This design was run with a modified .lib file in place of the original IHP SG13G2 PDK's. Gate delays, capacitances and power were changed (see the excerpt below), so these are not the results of the original IHP SG13G2. The PDK's .lef, .gds and wire RC files are unchanged.

**src/rtl/servo_pkg.sv**
```systemverilog
// servo_pkg: shared state encoding and default timing for the servo sweep blocks.
package servo_pkg;
   typedef enum logic [2:0] {
      ST_OFF      = 3'd0,
      ST_UP       = 3'd1,
      ST_DWELL_HI = 3'd2,
      ST_DOWN     = 3'd3,
      ST_DWELL_LO = 3'd4
   } state_t;
   localparam int DEF_PERIOD_US   = 20000;
   localparam int DEF_MIN_US      = 1000;
   localparam int DEF_MAX_US      = 2000;
   localparam int DEF_STEP_US     = 35;
   localparam int DEF_STEP_FRAMES = 10;
endpackage

```
**src/rtl/frame_counter.sv**
```systemverilog
// frame_counter: modulo-PERIOD_US frame counter with enable/clear, boundary strobe
// and a registered frame_start pulse one cycle after the count sits at 0.
module frame_counter #(
   parameter int W         = 15,
   parameter int PERIOD_US = 20000
) (
   input  logic         clk_us,
   input  logic         rst_n,
   input  logic         en,
   input  logic         clr,
   output logic [W-1:0] cnt,
   output logic         boundary,
   output logic         frame_start
);
   logic run;
   assign run      = en && !clr;
   assign boundary = run && (cnt == W'(PERIOD_US - 1));
   always_ff @(posedge clk_us or negedge rst_n) begin
      if (!rst_n) begin
         cnt         <= '0;
         frame_start <= 1'b0;
      end else begin
         cnt         <= clr ? '0 : !en ? cnt : boundary ? '0 : cnt + 1'b1;
         frame_start <= run && (cnt == '0);
      end
   end
endmodule

```
**src/rtl/servo_sweep_pwm.sv**
```systemverilog
// servo_sweep_pwm: oscillating servo PWM driver sweeping between end stops.
// Define SERVO_SWEEP_RANGE_EN to take the end stops from the lo_us/hi_us ports.
module servo_sweep_pwm
   import servo_pkg::*;
#(
   parameter int W            = 15,
   parameter int PERIOD_US    = DEF_PERIOD_US,
   parameter int MIN_US       = DEF_MIN_US,
   parameter int MAX_US       = DEF_MAX_US,
   parameter int STEP_US      = DEF_STEP_US,
   parameter int STEP_FRAMES  = DEF_STEP_FRAMES,
   parameter int DWELL_FRAMES = 0
) (
   input  logic         clk_us,
   input  logic         rst_n,
   input  logic         enable,
   input  logic         hold,
`ifdef SERVO_SWEEP_RANGE_EN
   input  logic [W-1:0] lo_us,
   input  logic [W-1:0] hi_us,
`endif
   output logic         pwm,
   output logic [W-1:0] pos,
   output logic         dir,
   output logic [2:0]   state,
   output logic         frame_start
);
   logic [W-1:0] cnt, lo, hi, pos_c, up_pos, dn_pos, step_cnt, dwell_cnt;
   logic [W-1:0] pos_n, step_n, dwell_n;
   logic [W:0]   sum, diff;
   logic         boundary, upd, step, dwell_end, dir_n;
   state_t       st, st_n;

   frame_counter #(.W(W), .PERIOD_US(PERIOD_US)) u_frame (
      .clk_us     (clk_us),
      .rst_n      (rst_n),
      .en         (enable),
      .clr        (!enable),
      .cnt        (cnt),
      .boundary   (boundary),
      .frame_start(frame_start)
   );

   assign upd = boundary && !hold;

`ifdef SERVO_SWEEP_RANGE_EN
   logic [W-1:0] lo_r, hi_r;
   logic         range_ok;
   assign range_ok = lo_us < hi_us;
   assign lo       = range_ok ? lo_us : lo_r;
   assign hi       = range_ok ? hi_us : hi_r;
   always_ff @(posedge clk_us or negedge rst_n) begin
      if (!rst_n) begin
         lo_r <= W'(MIN_US);
         hi_r <= W'(MAX_US);
      end else if (upd) begin
         lo_r <= lo;
         hi_r <= hi;
      end
   end
`else
   assign lo = W'(MIN_US);
   assign hi = W'(MAX_US);
`endif

   // One extra bit keeps pos+STEP and pos-STEP from wrapping before the clamp.
   assign pos_c     = pos < lo ? lo : pos > hi ? hi : pos;
   assign sum       = {1'b0, pos_c} + (W+1)'(STEP_US);
   assign diff      = {1'b0, pos_c} - (W+1)'(STEP_US);
   assign up_pos    = sum >= {1'b0, hi} ? hi : sum[W-1:0];
   assign dn_pos    = (diff[W] || diff <= {1'b0, lo}) ? lo : diff[W-1:0];
   assign step      = step_cnt == W'(STEP_FRAMES - 1);
   assign dwell_end = dwell_cnt == W'(DWELL_FRAMES - 1);

   always_comb begin
      st_n    = st;
      pos_n   = pos;
      dir_n   = dir;
      step_n  = step_cnt;
      dwell_n = dwell_cnt;
      if (!enable)
         st_n = ST_OFF;
      else if (upd) begin
         pos_n = pos_c;
         case (st)
            ST_OFF: st_n = dir ? ST_DOWN : ST_UP;
            ST_UP, ST_DOWN: begin
               step_n = step ? '0 : step_cnt + 1'b1;
               if (step) begin
                  pos_n = (st == ST_UP) ? up_pos : dn_pos;
                  if ((st == ST_UP) ? (up_pos == hi) : (dn_pos == lo)) begin
                     dir_n = ~dir;
                     st_n  = (st == ST_UP) ? ((DWELL_FRAMES > 0) ? ST_DWELL_HI : ST_DOWN)
                                           : ((DWELL_FRAMES > 0) ? ST_DWELL_LO : ST_UP);
                  end
               end
            end
            ST_DWELL_HI, ST_DWELL_LO: begin
               dwell_n = dwell_end ? '0 : dwell_cnt + 1'b1;
               if (dwell_end)
                  st_n = (st == ST_DWELL_HI) ? ST_DOWN : ST_UP;
            end
            default: st_n = ST_OFF;
         endcase
      end
   end

   always_ff @(posedge clk_us or negedge rst_n) begin
      if (!rst_n) begin
         st        <= ST_OFF;
         pos       <= W'(MIN_US);
         dir       <= 1'b0;
         step_cnt  <= '0;
         dwell_cnt <= '0;
         pwm       <= 1'b0;
      end else begin
         st        <= st_n;
         pos       <= pos_n;
         dir       <= dir_n;
         step_cnt  <= step_n;
         dwell_cnt <= dwell_n;
         pwm       <= enable && (cnt < pos);
      end
   end

   assign state = st;
endmodule

```
**config.mk**
```make
export PLATFORM = ihp-sg13g2
export DESIGN_NAME = servo_sweep_pwm
export DESIGN_NICKNAME = d
export VERILOG_FILES = /design/src/rtl/servo_pkg.sv /design/src/rtl/frame_counter.sv /design/src/rtl/servo_sweep_pwm.sv
export SDC_FILE = /design/constraint.sdc
export NUM_CORES = 1
export LEC_CHECK = 0
export BUFFER_PORTS_ARGS = -buffer_cell sg13g2_buf_2
export CORE_MARGIN = 24
export CORE_UTILIZATION = 60
export DETAILED_ROUTE_END_ITERATION = 6
export LIB_FILES = /design/modified/sg13g2_stdcell_typ_1p20V_25C.lib
export PLACE_DENSITY_LB_ADDON = 0.12
export SYNTH_ARGS = -nofsm -noshare
export SYNTH_HDL_FRONTEND = slang
export SYNTH_SLANG_ARGS = --single-unit
```
**constraint.sdc**
```tcl
create_clock -name clk_us -period 2 [get_ports clk_us]
set_input_delay 0.3 -clock clk_us [delete_from_list [all_inputs] [get_ports clk_us]]
set_output_delay 0.3 -clock clk_us [all_outputs]
set_load 0.02 [all_outputs]
```
**ihp-sg13g2_excerpts/config.mk**
```make
# Some lines of ihp-sg13g2/config.mk
# A value set with ?= is a default, which the design's own settings replace.
export DONT_USE_CELLS += \
sg13g2_lgcp_1 \
sg13g2_sighold \
sg13g2_slgcp_1 \
sg13g2_dfrbp_2
export CORE_MARGIN ?= 17.5
export PLACE_DENSITY ?= 0.65
export MIN_ROUTING_LAYER    ?= Metal2
export MAX_ROUTING_LAYER    ?= Metal5
```
**ihp-sg13g2_excerpts/tech.lef**
```lef
# Some lines of ihp-sg13g2/lef/sg13g2_tech.lef
LAYER Metal1
  TYPE ROUTING ;
  DIRECTION HORIZONTAL ;
  PITCH 0.42 ;
  WIDTH 0.16 ;
END Metal1
LAYER Metal2
  TYPE ROUTING ;
  DIRECTION VERTICAL ;
  PITCH 0.48 ;
  WIDTH 0.20 ;
END Metal2
LAYER Metal3
  TYPE ROUTING ;
  DIRECTION HORIZONTAL ;
  PITCH 0.42 ;
  WIDTH 0.20 ;
END Metal3
LAYER Metal4
  TYPE ROUTING ;
  DIRECTION VERTICAL ;
  PITCH 0.48 ;
  WIDTH 0.20 ;
END Metal4
LAYER Metal5
  TYPE ROUTING ;
  DIRECTION HORIZONTAL ;
  PITCH 0.42 ;
  WIDTH 0.20 ;
END Metal5
# Some lines of ihp-sg13g2/lef/sg13g2_stdcell.lef
SITE CoreSite
  CLASS CORE ;
  SIZE 0.48 BY 3.78 ;
END CoreSite
```
**ihp-sg13g2_excerpts/setRC.tcl**
```tcl
# Some lines of ihp-sg13g2/setRC.tcl
# kohm/um and pF/um, for estimates until the routed wires are extracted.
set_layer_rc -layer Metal2 -resistance 2.53519E-03 -capacitance 1.69121E-04
set_layer_rc -layer Metal3 -resistance 1.54329E-03 -capacitance 1.82832E-04
set_layer_rc -layer Metal4 -resistance 6.31424E-04 -capacitance 1.66454E-04
set_layer_rc -layer Metal5 -resistance 6.84051E-04 -capacitance 8.57431E-05
set_wire_rc -signal -resistance 2.07259E-03 -capacitance 1.73072E-04
set_wire_rc -clock -resistance 2.48603E-03 -capacitance 1.44812E-04
```
**ihp-sg13g2_excerpts/modified/cells.lib**
```liberty
/* Modified .lib (not the original IHP SG13G2 values) */
/* Excerpt of the modified library that the flow read. Cells: for some kinds of gate, the type with
   the most total area after synthesis of run 1. Some cells of the worst setup path after layout of
   run 1 are included. Delay tables are given for some arcs of that path, cut to the rows and
   columns near its slews and loads. Where several tables fit an arc's edges, the slowest sets its
   delay; tables that set no delay on this path are left out. Further tables are examples, with
   their first few index points only. Everything else is left out. */
/* /design/modified/sg13g2_stdcell_typ_1p20V_25C.lib (modified) */
library (sg13g2_stdcell_typ_1p20V_25C) {
  delay_model : table_lookup;
  capacitive_load_unit (1,pf);
  leakage_power_unit : "1pW";
  time_unit : "1ns";
  voltage_unit : "1V";
  nom_voltage : 1.2;
  power_lut_template (POWER_7x7ds1) {
    variable_1 : input_transition_time;
    variable_2 : total_output_net_capacitance;
  }
  lu_table_template (TIMING_DELAY_7x7ds1) {
    variable_1 : input_net_transition;
    variable_2 : total_output_net_capacitance;
  }
  power_lut_template (passive_POWER_7x1ds1) {
    variable_1 : input_transition_time;
  }
  cell (sg13g2_a21oi_1) {
    area : 9.072;
    cell_leakage_power : 56.0937;
    pin (Y) {
      direction : "output";
      function : "!((A1*A2)+B1)";
      max_capacitance : 0.3;
      timing () {
        related_pin : "A1";
        timing_sense : negative_unate;
        timing_type : combinational;
        cell_rise (TIMING_DELAY_7x7ds1) {
          index_1 ("0.0186, 0.0966, 0.174");
          index_2 ("0.001, 0.0234");
          values ( \
            "0.0328371, 0.125092", \
            "0.0508535, 0.147813", \
            "0.0607156, 0.166916" \
          );
        }
      }
    }
    pin (A1) {
      direction : "input";
      capacitance : 0.00253169;
    }
    pin (A2) {
      direction : "input";
      capacitance : 0.00256157;
    }
    pin (B1) {
      direction : "input";
      capacitance : 0.00241776;
    }
  }
  cell (sg13g2_and2_1) {
    area : 9.072;
    cell_leakage_power : 119.721;
    pin (X) {
      direction : "output";
      function : "(A*B)";
      max_capacitance : 0.3;
    }
    pin (A) {
      direction : "input";
      capacitance : 0.00213575;
    }
    pin (B) {
      direction : "input";
      capacitance : 0.00213034;
    }
  }
  cell (sg13g2_and4_1) {
    area : 14.5152;
    pin (X) {
      direction : "output";
      function : "(A*B*C*D)";
      max_capacitance : 0.3;
      timing () {
        related_pin : "C";
        timing_sense : positive_unate;
        timing_type : combinational;
        cell_rise (TIMING_DELAY_7x7ds1) {
          index_1 ("0.174, 0.3294");
          index_2 ("0.001, 0.0234, 0.039");
          values ( \
            "0.204117, 0.297234, 0.347353", \
            "0.241484, 0.338075, 0.388582" \
          );
        }
      }
    }
    pin (A) {
      direction : "input";
      capacitance : 0.00199061;
    }
    pin (B) {
      direction : "input";
      capacitance : 0.00209646;
    }
    pin (C) {
      direction : "input";
      capacitance : 0.0020926;
    }
    pin (D) {
      direction : "input";
      capacitance : 0.00209929;
    }
  }
  cell (sg13g2_buf_1) {
    area : 7.2576;
    cell_leakage_power : 47.4363;
    pin (X) {
      direction : "output";
      function : "A";
      max_capacitance : 0.3;
      timing () {
        related_pin : "A";
        timing_sense : positive_unate;
        timing_type : combinational;
        cell_rise (TIMING_DELAY_7x7ds1) {
          index_1 ("0.0186, 0.0966");
          index_2 ("0.001, 0.0234, 0.039");
          values ( \
            "0.0427428, 0.0991709, 0.136646", \
            "0.0713579, 0.128336, 0.165872" \
          );
        }
      }
    }
    pin (A) {
      direction : "input";
      capacitance : 0.00176544;
    }
  }
  cell (sg13g2_dfrbpq_1) {
    area : 48.9888;
    cell_leakage_power : 413.518;
    pin (Q) {
      direction : "output";
      function : "IQ";
      max_capacitance : 0.3;
      timing () {
        related_pin : "CLK";
        timing_sense : non_unate;
        timing_type : rising_edge;
        cell_rise (TIMING_DELAY_7x7ds1) {
          index_1 ("0.0186, 0.0966, 0.174");
          index_2 ("0.0234, 0.039");
          values ( \
            "0.234849, 0.280764", \
            "0.275284, 0.321322", \
            "0.302365, 0.348391" \
          );
        }
      }
    }
    pin (CLK) {
      direction : "input";
      capacitance : 0.00227114;
      internal_power () {
        rise_power (passive_POWER_7x1ds1) {
          index_1 ("0.0186, 0.0966");
          values ( \
            "0.010384, 0.0100209" \
          );
        }
      }
    }
    pin (D) {
      direction : "input";
      capacitance : 0.00116409;
    }
    pin (RESET_B) {
      direction : "input";
      capacitance : 0.00417106;
    }
    ff (IQ,IQN) {
      clear : "RESET_B'";
      clocked_on : "CLK";
      next_state : "D";
    }
  }
  cell (sg13g2_inv_1) {
    area : 5.4432;
    cell_leakage_power : 40.9521;
    pin (Y) {
      direction : "output";
      function : "!(A)";
      max_capacitance : 0.3;
      timing () {
        related_pin : "A";
        timing_sense : negative_unate;
        timing_type : combinational;
        cell_rise (TIMING_DELAY_7x7ds1) {
          index_1 ("0.0186, 0.0966, 0.174");
          index_2 ("0.001, 0.0234");
          values ( \
            "0.0238551, 0.0984804", \
            "0.0462067, 0.14776", \
            "0.0573728, 0.186795" \
          );
        }
      }
    }
    pin (A) {
      direction : "input";
      capacitance : 0.00286745;
    }
  }
  cell (sg13g2_mux2_1) {
    area : 18.144;
    cell_leakage_power : 108.389;
    pin (X) {
      direction : "output";
      function : "(!S*A0)+(S*A1)";
      max_capacitance : 0.3;
      timing () {
        related_pin : "A0";
        timing_sense : positive_unate;
        timing_type : combinational;
        cell_rise (TIMING_DELAY_7x7ds1) {
          index_1 ("0.0186, 0.0966");
          index_2 ("0.001, 0.0234");
          values ( \
            "0.0590995, 0.111927", \
            "0.0856657, 0.138743" \
          );
        }
      }
    }
    pin (A0) {
      direction : "input";
      capacitance : 0.00283616;
    }
    pin (A1) {
      direction : "input";
      capacitance : 0.0029423;
    }
    pin (S) {
      direction : "input";
      capacitance : 0.00515132;
    }
  }
  cell (sg13g2_nand2_1) {
    area : 7.2576;
    cell_leakage_power : 44.6851;
    pin (Y) {
      direction : "output";
      function : "!(A*B)";
      max_capacitance : 0.3;
    }
    pin (A) {
      direction : "input";
      capacitance : 0.0023376;
    }
    pin (B) {
      direction : "input";
      capacitance : 0.00241228;
    }
  }
  cell (sg13g2_nand4_1) {
    area : 10.8864;
    pin (Y) {
      direction : "output";
      function : "!(A*B*C*D)";
      max_capacitance : 0.3;
      timing () {
        related_pin : "C";
        timing_sense : negative_unate;
        timing_type : combinational;
        cell_fall (TIMING_DELAY_7x7ds1) {
          index_1 ("0.0966, 0.174");
          index_2 ("0.001, 0.0234, 0.039");
          values ( \
            "0.112179, 0.307199, 0.438728", \
            "0.131356, 0.335092, 0.467363" \
          );
        }
      }
    }
    pin (A) {
      direction : "input";
      capacitance : 0.00232553;
    }
    pin (B) {
      direction : "input";
      capacitance : 0.00243838;
    }
    pin (C) {
      direction : "input";
      capacitance : 0.00245355;
    }
    pin (D) {
      direction : "input";
      capacitance : 0.00242947;
    }
  }
  cell (sg13g2_nor2_1) {
    area : 7.2576;
    cell_leakage_power : 73.8019;
    pin (Y) {
      direction : "output";
      function : "!(A+B)";
      max_capacitance : 0.3;
    }
    pin (A) {
      direction : "input";
      capacitance : 0.00364882;
    }
    pin (B) {
      direction : "input";
      capacitance : 0.00350287;
    }
  }
  cell (sg13g2_nor4_2) {
    area : 21.7728;
    pin (Y) {
      direction : "output";
      function : "!(A+B+C+D)";
      max_capacitance : 0.6;
      timing () {
        related_pin : "B";
        timing_sense : negative_unate;
        timing_type : combinational;
        cell_rise (TIMING_DELAY_7x7ds1) {
          index_1 ("0.0186, 0.0966");
          index_2 ("0.001, 0.0468");
          values ( \
            "0.107466, 0.385021", \
            "0.13309, 0.411987" \
          );
        }
      }
    }
    pin (A) {
      direction : "input";
      capacitance : 0.00691066;
    }
    pin (B) {
      direction : "input";
      capacitance : 0.00686059;
    }
    pin (C) {
      direction : "input";
      capacitance : 0.00680647;
    }
    pin (D) {
      direction : "input";
      capacitance : 0.00664076;
    }
  }
  cell (sg13g2_o21ai_1) {
    area : 9.072;
    cell_leakage_power : 105.111;
    pin (Y) {
      direction : "output";
      function : "!((A1+A2)*B1)";
      max_capacitance : 0.3;
      timing () {
        related_pin : "A1";
        timing_sense : negative_unate;
        timing_type : combinational;
        cell_rise (TIMING_DELAY_7x7ds1) {
          index_1 ("0.0186, 0.0966, 0.174");
          index_2 ("0.001, 0.0234");
          values ( \
            "0.043447, 0.145358", \
            "0.0619764, 0.166421", \
            "0.0740246, 0.184447" \
          );
        }
      }
      internal_power () {
        related_pin : "B1";
        rise_power (POWER_7x7ds1) {
          index_1 ("0.0186, 0.0966");
          index_2 ("0.001, 0.0234, 0.039");
          values ( \
            "0.00165709, 0.00215961, 0.00215215", \
            "0.00150703, 0.00192866, 0.00196679" \
          );
        }
      }
    }
    pin (A1) {
      direction : "input";
      capacitance : 0.00380985;
    }
    pin (A2) {
      direction : "input";
      capacitance : 0.00377488;
    }
    pin (B1) {
      direction : "input";
      capacitance : 0.00362688;
    }
  }
  cell (sg13g2_or2_1) {
    area : 9.072;
    pin (X) {
      direction : "output";
      function : "(A+B)";
      max_capacitance : 0.3;
      timing () {
        related_pin : "B";
        timing_sense : positive_unate;
        timing_type : combinational;
        cell_fall (TIMING_DELAY_7x7ds1) {
          index_1 ("0.0186, 0.0966");
          index_2 ("0.001, 0.0234");
          values ( \
            "0.0980586, 0.171906", \
            "0.134494, 0.209328" \
          );
        }
      }
    }
    pin (A) {
      direction : "input";
      capacitance : 0.00232062;
    }
    pin (B) {
      direction : "input";
      capacitance : 0.00215929;
    }
  }
  cell (sg13g2_or4_1) {
    area : 14.5152;
    cell_leakage_power : 84.3941;
    pin (X) {
      direction : "output";
      function : "(A+B+C+D)";
      max_capacitance : 0.3;
    }
    pin (A) {
      direction : "input";
      capacitance : 0.00243258;
    }
    pin (B) {
      direction : "input";
      capacitance : 0.00234732;
    }
    pin (C) {
      direction : "input";
      capacitance : 0.00231653;
    }
    pin (D) {
      direction : "input";
      capacitance : 0.00223935;
    }
  }
  cell (sg13g2_tielo) {
    area : 7.2576;
    cell_leakage_power : 44.543;
    pin (L_LO) {
      direction : "output";
      function : "0";
    }
  }
  cell (sg13g2_xnor2_1) {
    area : 14.5152;
    cell_leakage_power : 132.442;
    pin (Y) {
      direction : "output";
      function : "!(A^B)";
      max_capacitance : 0.3;
      timing () {
        related_pin : "B";
        timing_sense : positive_unate;
        timing_type : combinational;
        when : "A";
        cell_fall (TIMING_DELAY_7x7ds1) {
          index_1 ("0.0966, 0.174");
          index_2 ("0.001, 0.0234, 0.039");
          values ( \
            "0.117473, 0.223312, 0.295453", \
            "0.140965, 0.248112, 0.320228" \
          );
        }
      }
      internal_power () {
        related_pin : "B";
        rise_power (POWER_7x7ds1) {
          index_1 ("0.0186, 0.0966, 0.174");
          index_2 ("0.001, 0.0234");
          values ( \
            "0.00811375, 0.00808003", \
            "0.00776982, 0.00793062", \
            "0.00777551, 0.00794484" \
          );
        }
      }
    }
    pin (A) {
      direction : "input";
      capacitance : 0.00635262;
    }
    pin (B) {
      direction : "input";
      capacitance : 0.00574979;
    }
  }
}
```
Results with the modified .lib:
# == The excerpt's cells in the synthesized netlist of run 1 ==
# synth_cell_usage
lib_cell,count,total_area_um2
dfrbpq_1,61,2988.3
xnor2_1,35,508.0
o21ai_1,42,381.0
nand2_1,52,377.4
buf_1,41,297.6
nor2_1,41,297.6
nand4_1,16,174.2
a21oi_1,19,172.4
and2_1,13,117.9
inv_1,18,98.0
and4_1,6,87.1
or4_1,5,72.6
nor4_2,3,65.3
mux2_1,3,54.4
or2_1,5,45.4
tielo,1,7.3
other types (19),123,1445.8
all cells,484,7190.2

# == Cell delays on the worst setup path of the routed design of run 1 ==
# With extracted wires. A load is pins plus wire; the timer also models wire resistance, so a delay can differ from the table's value at that load.
# layout_path_start
path_type,register to register
launch_clock_arrival_ns,0.2506
# layout_arcs
lib_cell,arc,edges,input_wire_delay_ns,input_transition_ns,fanout,output_load_pF,arc_delay_ns
dfrbpq_1,CLK to Q,rise to rise,0.0000,0.0232,6,0.0262,0.2453
nand4_1,C to Y,rise to fall,0.0002,0.1189,1,0.0027,0.1325
buf_1,A to X,fall to fall,0.0000,0.0880,3,0.0195,0.1105
or2_1,B to X,fall to fall,0.0001,0.0597,2,0.0196,0.1789
nor4_2,B to Y,fall to rise,0.0004,0.0886,3,0.0157,0.2199
and4_1,C to X,rise to rise,0.0003,0.2000,2,0.0094,0.2455
buf_1,A to X,rise to rise,0.0001,0.0695,6,0.0256,0.1234
nand4_1,D to Y,rise to fall,0.0004,0.0952,1,0.0077,0.1736
xnor2_1,B to Y,fall to fall,0.0001,0.1414,1,0.0044,0.1474
# layout_capture
arrival_time_ns,1.8293
t_required_ns,2.1132
slack_ns,0.2840

Results with the modified .lib:
==> results.toml, run 1 <==
[power_and_ir_drop]
ir_worst_vdd_uv = 6590
leakage_nw = 215
p_per_area_nw_per_um2 = 327

[global_routing]
overflow = 0
antenna_found_initial = 0
grt_max_degree = 17
grt_pass1_vias = 3412
grt_pass1_wl_um = 20900
grt.total_usage_pct = 7.45

[final_layout]
synthToLayoutAreaGrowth_pct = 4.59
diodes = 0
layout.nets = 512
layout-drive-gt1-share_pct = 9.04

[critical_path]
crit_type = "flip-flop to flip-flop"
crit_path_start_kind = "flip-flop"
endpoint_kind = "flip-flop"
required_ns = 2.11
cp.arrival_ns = 1.83
cp_max_fo = 6

[yosys]
synth-seq-cells = 61
ys.flop_type = "dfrbpq_1"
syn_avg_cell_area_um2 = 14.9
ys_warn_count = 1
synth_cells = 484
netlist_area_um2 = 7190
seq_area_frac_synth_pct = 41.6
ys_types = 35

[clock_tree]
cts_inserted_buffers = 17
clk_latency_ns = 0.25
ctsHoldBuffers = 0
cts.sinks = 61
clkTransAtPathRegs_ns = 0.02
cts_setup_buffers = 0
ctsResizeCount = 0
cts_tree = "built"
cts_buffer_depth = 2
h-tree-depth = 4
root_buffer = "buf_4"

[timing]
fin_worst_skew_ns = 0.00831
fin_hold_ws_ns = 0.261
timing.final.ws_setup_ns = 0.284
rsz0062_at_grt = "no"
final_hold_viol_count = 0
slew_headroom_pct = 88.4
drv_fanout = 1
setup_viol = 0
fmax_ghz = 0.583
min_period_ns = 1.72
tns_ns = 0
finalMaxSlewViolations = 0
finalCritPeriodShare_pct = 85.8
worst_pin_slew_ns = 0.290

[drt]
vias = 3388
drt_iter0_markers = 288
avgRoutedWirePerCell_um = 25.1
route.metal4.wl_um = 799
top_layer = "Metal5"
firstDrtPassIters = 4
wl_metal2_um = 6220
route.metal3.wl_um = 5770
viasPerCell = 6.66
wl_um = 12800
drc = 0
ant_nets = 0

[worst_hold_path]
hold_path_class = "input port to flip-flop"

[die]
initial_core_util_pct = 62.1
dieArea_um2 = 24800
taps = 0
fp.dieW_um = 157
rows = 28
core_area_um2 = 11600
pin_count = 25
dieHeight_um = 157

[placement]
gp_congestion = 0.484
pre_cts_slack_ns = 0.276
portBuffers = 19
dpl.hpwl_um = 9800

[run_status]
violations = "fanout limit"
status = "finished with violations"

[job]
max_cap_violations = 0
==> Yosys cell counts, drive strengths merged (6+ instances only) <==
library cell / number / area [um^2]
nand2b: 9 / 81.6
nand3: 21 / 191
nand4: 16 / 174
o21ai: 42 / 381
nor3: 19 / 172
a21o: 6 / 76.2
nor4: 15 / 196
xor2: 14 / 203
and2: 13 / 118
nor2: 42 / 308
and3: 7 / 88.9
buf: 53 / 544
a22oi: 8 / 86.8
a21oi: 19 / 172
inv: 18 / 98.0
dfrbpq: 61 / 2990
nand2: 53 / 388
nor2b: 7 / 63.5
xnor2: 35 / 508
and4: 7 / 103
==> final timing paths <==
check,to,depth (start not counted),start,slack (ns)
min,u_frame.cnt[7]$_DFF_PN0_,2,enable,0.26
max in group asynchronous,pos[0]$_DFFE_PN0P_,3,rst_n,1.30
max,step_cnt[10]$_DFFE_PN0P_,8,u_frame.cnt[0]$_DFF_PN0_,0.28
min reg2reg,u_frame.frame_start$_DFF_PN0_,1,u_frame.cnt[4]$_DFF_PN0_,0.29
max reg2reg,step_cnt[10]$_DFFE_PN0P_,8,u_frame.cnt[0]$_DFF_PN0_,0.28
min in group asynchronous,step_cnt[6]$_DFFE_PN0P_,1,rst_n,0.27
==> layer usage <==
metal,GRT usage (%),up-vias
Metal1,-,1725
Metal2,18.7,1530
Metal3,11.6,130
Metal4,0.448,3
Metal5,0,-
==> cell families after synthesis <==
family	share of synthesized area [%]
other	0.101
buffers and inverters	8.93
xor gates and xnor gates	9.89
muxes	0.757
and+or+nand+nor	28.4
DFF	41.6
AOI/OAI and AO/OA	10.4
==> critical path: stages, from the launching register on <==
cell	delay, ns
dfrbpq_1	0.25
nand4_1	0.13
buf_1	0.11
or2_1	0.18
nor4_2	0.22
and4_1	0.25
buf_1	0.12
nand4_1	0.17
xnor2_1	0.15
==> stage by stage <==
step / std cells / cell area, um^2 / total power, mW / utilization [%]
finish: 509 / 7520 / 2.46 / 64.9
global route: 509 / 7520 / 2.55 / 64.9
CTS: 509 / 7520 / 2.48 / 64.9
detailed placement: 489 / 7100 / 1.61 / 61.3
global placement: 489 / 7100 / 1.61 / 61.3
floorplan: 488 / 7220 / 1.60 / -
==> cell type report <==
type / instances / area, um^2
Timing Repair Buffer: 54 / 426
Fill cell: 599 / 4060
Inverter: 18 / 98.0
Multi-Input combinational cell: 351 / 3550
Tie cell: 5 / 36.3
Sequential cell: 61 / 2990
Clock buffer: 20 / 419
==> where the power goes <==
part	switching (mW)	internal, mW	total, mW
registers	0.00472	1.55	1.56
logic	0.0327	0.0126	0.0453
clock network	0.288	0.568	0.856
total	0.326	2.13	2.46
==> registers in the layout, indices dropped and copies added, names as in the netlist <==
register,count
dwell_cnt,15
step_cnt,15
u_frame.cnt,15
pos,11
state,2
dir,1
pwm,1
u_frame.frame_start,1
==> cells in the final DEF, fill, tap and decap left out, drive strengths merged <==
cell / synthesis / final
buf: 53 / 74
dfrbpq: 61 / 61
nand2: 53 / 53
o21ai: 42 / 42
nor2: 42 / 42
xnor2: 35 / 35
nand3: 21 / 21
a21oi: 19 / 19
nor3: 19 / 19
inv: 18 / 18
nand4: 16 / 16
nor4: 15 / 15
xor2: 14 / 14
and2: 13 / 13
nand2b: 9 / 9
a22oi: 8 / 8
nor2b: 7 / 7
and4: 7 / 7
and3: 7 / 7
a21o: 6 / 6
or4: 5 / 5
or2: 5 / 5
tielo: 1 / 5
mux2: 3 / 3
nand3b: 2 / 2
a221oi: 2 / 2
or3: 1 / 1
(Power assumes the default switching activity.)
==> run 2, diff against run 1 <==
--- a/config.mk
+++ b/config.mk
@@ -13,4 +13,5 @@
 export PLACE_DENSITY_LB_ADDON = 0.12
 export SYNTH_ARGS = -nofsm -noshare
 export SYNTH_HDL_FRONTEND = slang
+export SYNTH_HIERARCHICAL = 1
 export SYNTH_SLANG_ARGS = --single-unit
Results with the modified .lib:
==> results.toml, run 2 <==
[timing]
fin_worst_skew_ns = 0.00645
fin_hold_ws_ns = 0.268
min_period_ns = 1.81
fmax_ghz = 0.551
finalMaxSlewViolations = 0
slew_headroom_pct = 87.3
final_hold_viol_count = 0
worst_pin_slew_ns = 0.318
rsz0062_at_grt = "no"
finalCritPeriodShare_pct = 90.7
tns_ns = 0
drv_fanout = 1
setup_viol = 0

[critical_path]
required_ns = 2.12
reg2reg_from = "u_frame/cnt[12]$_DFFE_PN0P_"
cp.arrival_ns = 1.93
crit_chain = "nor4_1 > buf_1 > nand3_1 > nor3_1 > and2_1 > nand2b_2 > nor2_2 > and3_1 > and3_1 > and3_2 > nand4_1 > xnor2_1"
crit_top_cell = "and3_1"
r2r_setup_slack_ns = 0.19
crit_path_start_kind = "flip-flop"
critPathMaxStageDelay_ns = 0.22
cp_slowest_cell = "dfrbpq_1"
crit_buf_inv = 1
cp_max_fo = 5
reg2reg_to = "step_cnt[14]$_DFFE_PN0P_"
cpLargestDelayFamily = "simple AND/OR/NAND/NOR gates"
ff2ff_path_depth = 12
crit_type = "flip-flop to flip-flop"
endpoint_kind = "flip-flop"

[final_layout]
final_util_pct = 67.6
multi_input_area_um2 = 3600
final_common_cell = "dfrbpq_1"
fillers = 576
diodes = 0
layout.nets = 535
most-common-layout-cells = "dfrbpq_1 (61), buf_1 (53), nor2_1 (45), nand2_1 (45), o21ai_1 (43)"
layout-drive-gt1-share_pct = 9.77
synthToLayoutAreaGrowth_pct = 9.46
largest_registers = "dwell_cnt: 15 flops, step_cnt: 15 flops, u_frame/cnt: 15 flops"
finalNonFillerCells = 532
final_area_um2 = 7730
regArea_um2 = 2990

[yosys]
netlist_area_um2 = 7060
ys_warn_count = 4
synth_cells = 472
synth-seq-cells = 61
ys_types = 36
synth_top_area_share_pct = 42.3
syn_avg_cell_area_um2 = 15.0
synth_area_leaders = "dfrbpq_1 (42%), xnor2_1 (6.2%), o21ai_1 (5.5%)"
ys.flop_type = "dfrbpq_1"
yosysMostFrequentCell = "dfrbpq_1"
seq_area_frac_synth_pct = 42.3
synth_area_leader_cell = "dfrbpq_1"
yosys-top-cells-count = "dfrbpq_1 (61), nand2_1 (45), nor2_1 (45)"

[global_routing]
grt_max_degree = 17
grt_pass1_vias = 3361
antenna_found_initial = 0
overflow = 0
grt_pass1_wl_um = 20900
grt.total_usage_pct = 7.44

[drt]
vias = 3473
drt_iter0_markers = 226
avgRoutedWirePerCell_um = 24.4
drc = 0
viasPerCell = 6.53
wl_um = 13000
ant_nets = 0
firstDrtPassIters = 4

[clock_tree]
clk_latency_ns = 0.25
cts_tree = "built"
clkTransAtPathRegs_ns = 0.02
cts.sinks = 61
cts_buffer_depth = 2
h-tree-depth = 4
cts_inserted_buffers = 17
root_buffer = "buf_4"
ctsHoldBuffers = 0

[placement]
dp.cells = 511
dpl.hpwl_um = 9810
gp_congestion = 0.488
portBuffers = 19
placed_area_um2 = 7290

[power_and_ir_drop]
p_per_area_nw_per_um2 = 323
leakage_nw = 197
ir_worst_vdd_uv = 3960

[run_status]
status = "finished with violations"
violations = "fanout limit"

[die]
dieHeight_um = 156
rows = 28
taps = 0
dieArea_um2 = 24500
fp.dieW_um = 156
initial_core_util_pct = 61.8
core_area_um2 = 11400
pin_count = 25

[worst_hold_path]
hold_path_class = "input port to async pin"

[job]
max_cap_violations = 0
run 2: cell types whose count changed after synthesis, sizes merged, moves of 4 or more:
cell	previous run	this run
nand3	21	15
inv	18	23
xnor2	35	30
nand2	53	47
buf	53	36
or4	5	1
nor2b	7	12
nor2	42	46
a21o	6	10
a221oi	2	8
nor3	19	15
run 2: cell families after synthesis:
logic type / synth area share (%)
simple gates: 28.1
compound gates: 12.4
flops: 42.3
buf+inv: 6.66
xor+xnor: 9.46
mux: 1.03
other cells: 0.103
run 2: worst max path at each step:
stage                                      startpoint  slack (ns)                        to  cells after the start
after global placement                         enable        0.17  step_cnt[14]$_DFFE_PN0P_                     13
after global routing      u_frame/cnt[12]$_DFFE_PN0P_       0.005  step_cnt[14]$_DFFE_PN0P_                     12
after floorplan                                enable        0.05  step_cnt[14]$_DFFE_PN0P_                     15
after CTS                 u_frame/cnt[12]$_DFFE_PN0P_        0.13  dwell_cnt[7]$_DFFE_PN0P_                     12
final                     u_frame/cnt[12]$_DFFE_PN0P_        0.19  step_cnt[14]$_DFFE_PN0P_                     12
after detailed placement                       enable        0.08  dwell_cnt[7]$_DFFE_PN0P_                     13
run 2: area by class of cell:
type | count | area share, %
flip-flops and latches | 61 | 38.7
tie cells | 5 | 0.470
inverters | 23 | 1.62
multi-input cells | 351 | 46.6
repair buffers | 72 | 7.21
clock buffers | 20 | 5.42
run 2: repair_timing:
action / in CTS / in global routing
endpoints found under the setup margin: 0 / 3
gates resized for setup: 0 / 3
setup buffers: 0 / 1
run 2: power breakdown:
part | switching, mW | internal (mW)
clock | 0.302 | 0.568
sequential | 0.00838 | 1.56
combinational | 0.0406 | 0.0192
total | 0.351 | 2.15
run 2: per-layer routing:
metal	global-route usage [%]	vias to the layer above	wire length [um]
Metal1	-	1779	-
Metal2	19.6	1592	6800
Metal3	11.1	102	5570
Metal4	0	0	610
Metal5	0	-	0
run 2: per-stage QoR:
step	setup slack [ns]	total power [mW]
2_1_floorplan	0.0481	1.61
4_1_cts	0.126	2.51
5_1_grt	0.00549	2.57
3_5_place_dp	0.0763	1.64
6_report	0.185	2.50
3_3_place_gp	0.165	1.64
run 2: worst register-to-register path: stages, from the launching register on:
cell and delay (ns):
dfrbpq_1 0.22, nor4_1 0.11, buf_1 0.10, nand3_1 0.10
nor3_1 0.09, and2_1 0.14, nand2b_2 0.08, nor2_2 0.07
and3_1 0.16, and3_1 0.15, and3_2 0.19, nand4_1 0.14
xnor2_1 0.14
==> run 3, diff against run 2 <==
--- a/config.mk
+++ b/config.mk
@@ -5,6 +5,7 @@
 export SDC_FILE = /design/constraint.sdc
 export NUM_CORES = 1
 export LEC_CHECK = 0
+export ABC_AREA = 1
 export BUFFER_PORTS_ARGS = -buffer_cell sg13g2_buf_2
 export CORE_MARGIN = 24
 export CORE_UTILIZATION = 60
Results with the modified .lib:
==> results.toml, run 3 <==
[run_status]
status = "finished with violations"
violations = "fanout limit"

[global_routing]
overflow = 0
antenna_found_initial = 0
grt.total_usage_pct = 7.66
grt_pass1_wl_um = 21000
grt_max_degree = 17
grt_pass1_vias = 3510

[critical_path]
cp_max_fo = 6
cp_slowest_cell = "dfrbpq_1"
crit_chain = "inv_2 > nand3_1 > nand2b_1 > a21oi_2 > nand2_2 > buf_1 > o21ai_1 > nor2_2 > nand2_2 > a21oi_1 > a21oi_1 > inv_1 > a21oi_1 > a21oi_2 > a21oi_1 > nand2_1 > o21ai_1"
endpoint_kind = "flip-flop"
crit_top_cell = "a21oi_1"
crit_path_start_kind = "flip-flop"
crit_type = "flip-flop to flip-flop"
cp.arrival_ns = 1.99
required_ns = 2.12
critPathMaxStageDelay_ns = 0.22

[timing]
finalMaxSlewViolations = 0
setup_viol = 0
drv_fanout = 1
fin_hold_ws_ns = 0.291
final_hold_viol_count = 0
fmax_ghz = 0.535
finalCritPeriodShare_pct = 93.4
fin_worst_skew_ns = 0.00333
rsz0062_at_grt = "yes"
slew_headroom_pct = 87.0
min_period_ns = 1.87
worst_pin_slew_ns = 0.325

[final_layout]
final_util_pct = 73.8
finalNonFillerCells = 598
final_area_um2 = 7990
synthToLayoutAreaGrowth_pct = 17.4
diodes = 0
largest_registers = "dwell_cnt: 15 flops, step_cnt: 15 flops, u_frame/cnt: 15 flops"
layout-drive-gt1-share_pct = 16.1
final_common_cell = "buf_1"
layout.nets = 601
most-common-layout-cells = "buf_1 (73), inv_1 (60), dfrbpq_1 (58), nand2_1 (54), o21ai_1 (50)"

[yosys]
synth_top_area_share_pct = 43.9
yosysMostFrequentCell = "inv_1"
syn_avg_cell_area_um2 = 13.8
synth_area_leaders = "dfrbpq_1 (44%), o21ai_1 (6.7%), nand2_1 (6.3%)"
ys_types = 33
seq_area_frac_synth_pct = 43.9
synth_cells = 492
yosys-top-cells-count = "inv_1 (66), dfrbpq_1 (61), nand2_1 (59)"
synth_area_leader_cell = "dfrbpq_1"
netlist_area_um2 = 6800
ys.flop_type = "dfrbpq_1"
ys_warn_count = 4
synth-seq-cells = 61

[clock_tree]
clk_latency_ns = 0.25
cts.sinks = 61
cts_tree = "built"
root_buffer = "buf_4"
cts_buffer_depth = 2
cts_inserted_buffers = 17
h-tree-depth = 4
clkTransAtPathRegs_ns = 0.02

[drt]
drc = 0
wl_um = 13100
vias = 3676
ant_nets = 0
drt_iter0_markers = 278
avgRoutedWirePerCell_um = 21.9
viasPerCell = 6.15
firstDrtPassIters = 5

[power_and_ir_drop]
p_per_area_nw_per_um2 = 311
internal_power_mw = 2.12
switching_share_pct = 14.5
power.net_switching_mw = 0.359
ir_worst_vdd_uv = 4180
leakage_nw = 159
comb_power_share_pct = 3.7
seq_power_share_pct = 61.8
p_clk_share_pct = 34.5
total_power_mw = 2.48

[placement]
portBuffers = 19
dpl.hpwl_um = 10100
gp_congestion = 0.481
dp.cells = 559
placed_area_um2 = 7350

[die]
rows = 27
taps = 0
initial_core_util_pct = 62.8
pin_count = 25
dieHeight_um = 154
core_area_um2 = 10800
dieArea_um2 = 23900
fp.dieW_um = 154

[worst_hold_path]
hold_path_class = "flip-flop to flip-flop"

[job]
max_cap_violations = 0
==> run 3: final timing paths <==
path                       slack (ns)  cells after the start                     start                       end
max                              0.13                     17        pos[6]$_DFFE_PN1P_      state[1]$_DFFE_PN0P_
min                              0.29                      2  dwell_cnt[1]$_DFFE_PN0P_  dwell_cnt[1]$_DFFE_PN0P_
max reg2reg                      0.13                     17        pos[6]$_DFFE_PN1P_      state[1]$_DFFE_PN0P_
min reg2reg                      0.29                      2  dwell_cnt[1]$_DFFE_PN0P_  dwell_cnt[1]$_DFFE_PN0P_
max in group asynchronous        1.34                      3                     rst_n  step_cnt[14]$_DFFE_PN0P_
min in group asynchronous        0.39                      2                     rst_n  dwell_cnt[3]$_DFFE_PN0P_
==> run 3: cell type report <==
| type | count | area, um^2 |
|---|---|---|
| Clock buffer | 20 | 419 |
| Timing Repair Buffer | 94 | 735 |
| Fill cell | 513 | 2840 |
| Multi-Input combinational cell | 347 | 3350 |
| Sequential cell | 61 | 2990 |
| Tie cell | 5 | 36.3 |
| Inverter | 71 | 448 |
==> run 3: per-layer routing <==
metal	vias to the layer above	GRT usage [%]	share of wire, %	wire [um]
Metal5	-	0	0.092	12
Metal4	2	0.0955	4.6	602
Metal3	148	11.5	41	5390
Metal2	1651	20.0	54	7070
Metal1	1875	-	-	-
==> run 3: power groups by stage <==
stage | Sequential, mW | Clock [mW] | Combinational, mW
global placement | 1.54 | 0 | 0.0858
CTS | 1.53 | 0.871 | 0.0883
finish | 1.53 | 0.855 | 0.0913
detailed placement | 1.54 | 0 | 0.0877
global route | 1.53 | 0.930 | 0.102
floorplan | 1.55 | 0 | 0.0494
==> run 3: timing repair <==
item | CTS | global route
gates resized for setup | 3 | 15
endpoints found under the setup margin | 1 | 22
pin swaps | 1 | 14
setup buffers | 6 | 13
hold buffers | 0 | 0
endpoints found under the hold margin | 0 | 0
==> run 3: cell families (layout without fill, tap and decap cells) <==
kind of cell / Yosys count / in the layout / share of synthesized area (%)
XOR/XNOR: 32 / 32 / 6.83
buffers and inverters: 83 / 185 / 7.55
AND/OR/NAND/NOR: 201 / 201 / 25.5
other: 1 / 5 / 0.107
flip-flops: 61 / 61 / 43.9
AO/OA/AOI/OAI: 114 / 114 / 16.1
==> run 3: per-stage QoR <==
| step | setup TNS (ns) | worst slack [ns] |
|---|---|---|
| after floorplan | -0.805 | -0.296 |
| after global placement | -0.442 | -0.180 |
| after detailed placement | -0.829 | -0.266 |
| after CTS | 0 | 0.00291 |
| after global routing | -0.0703 | -0.0210 |
| final | 0 | 0.132 |
==> run 3: critical path, delay by kind of cell (launching register included) <==
family          cells  cell delay (ns)
simple gates        6             0.59
compound gates      8             0.64
flops               1             0.22
buf+inv             3             0.28
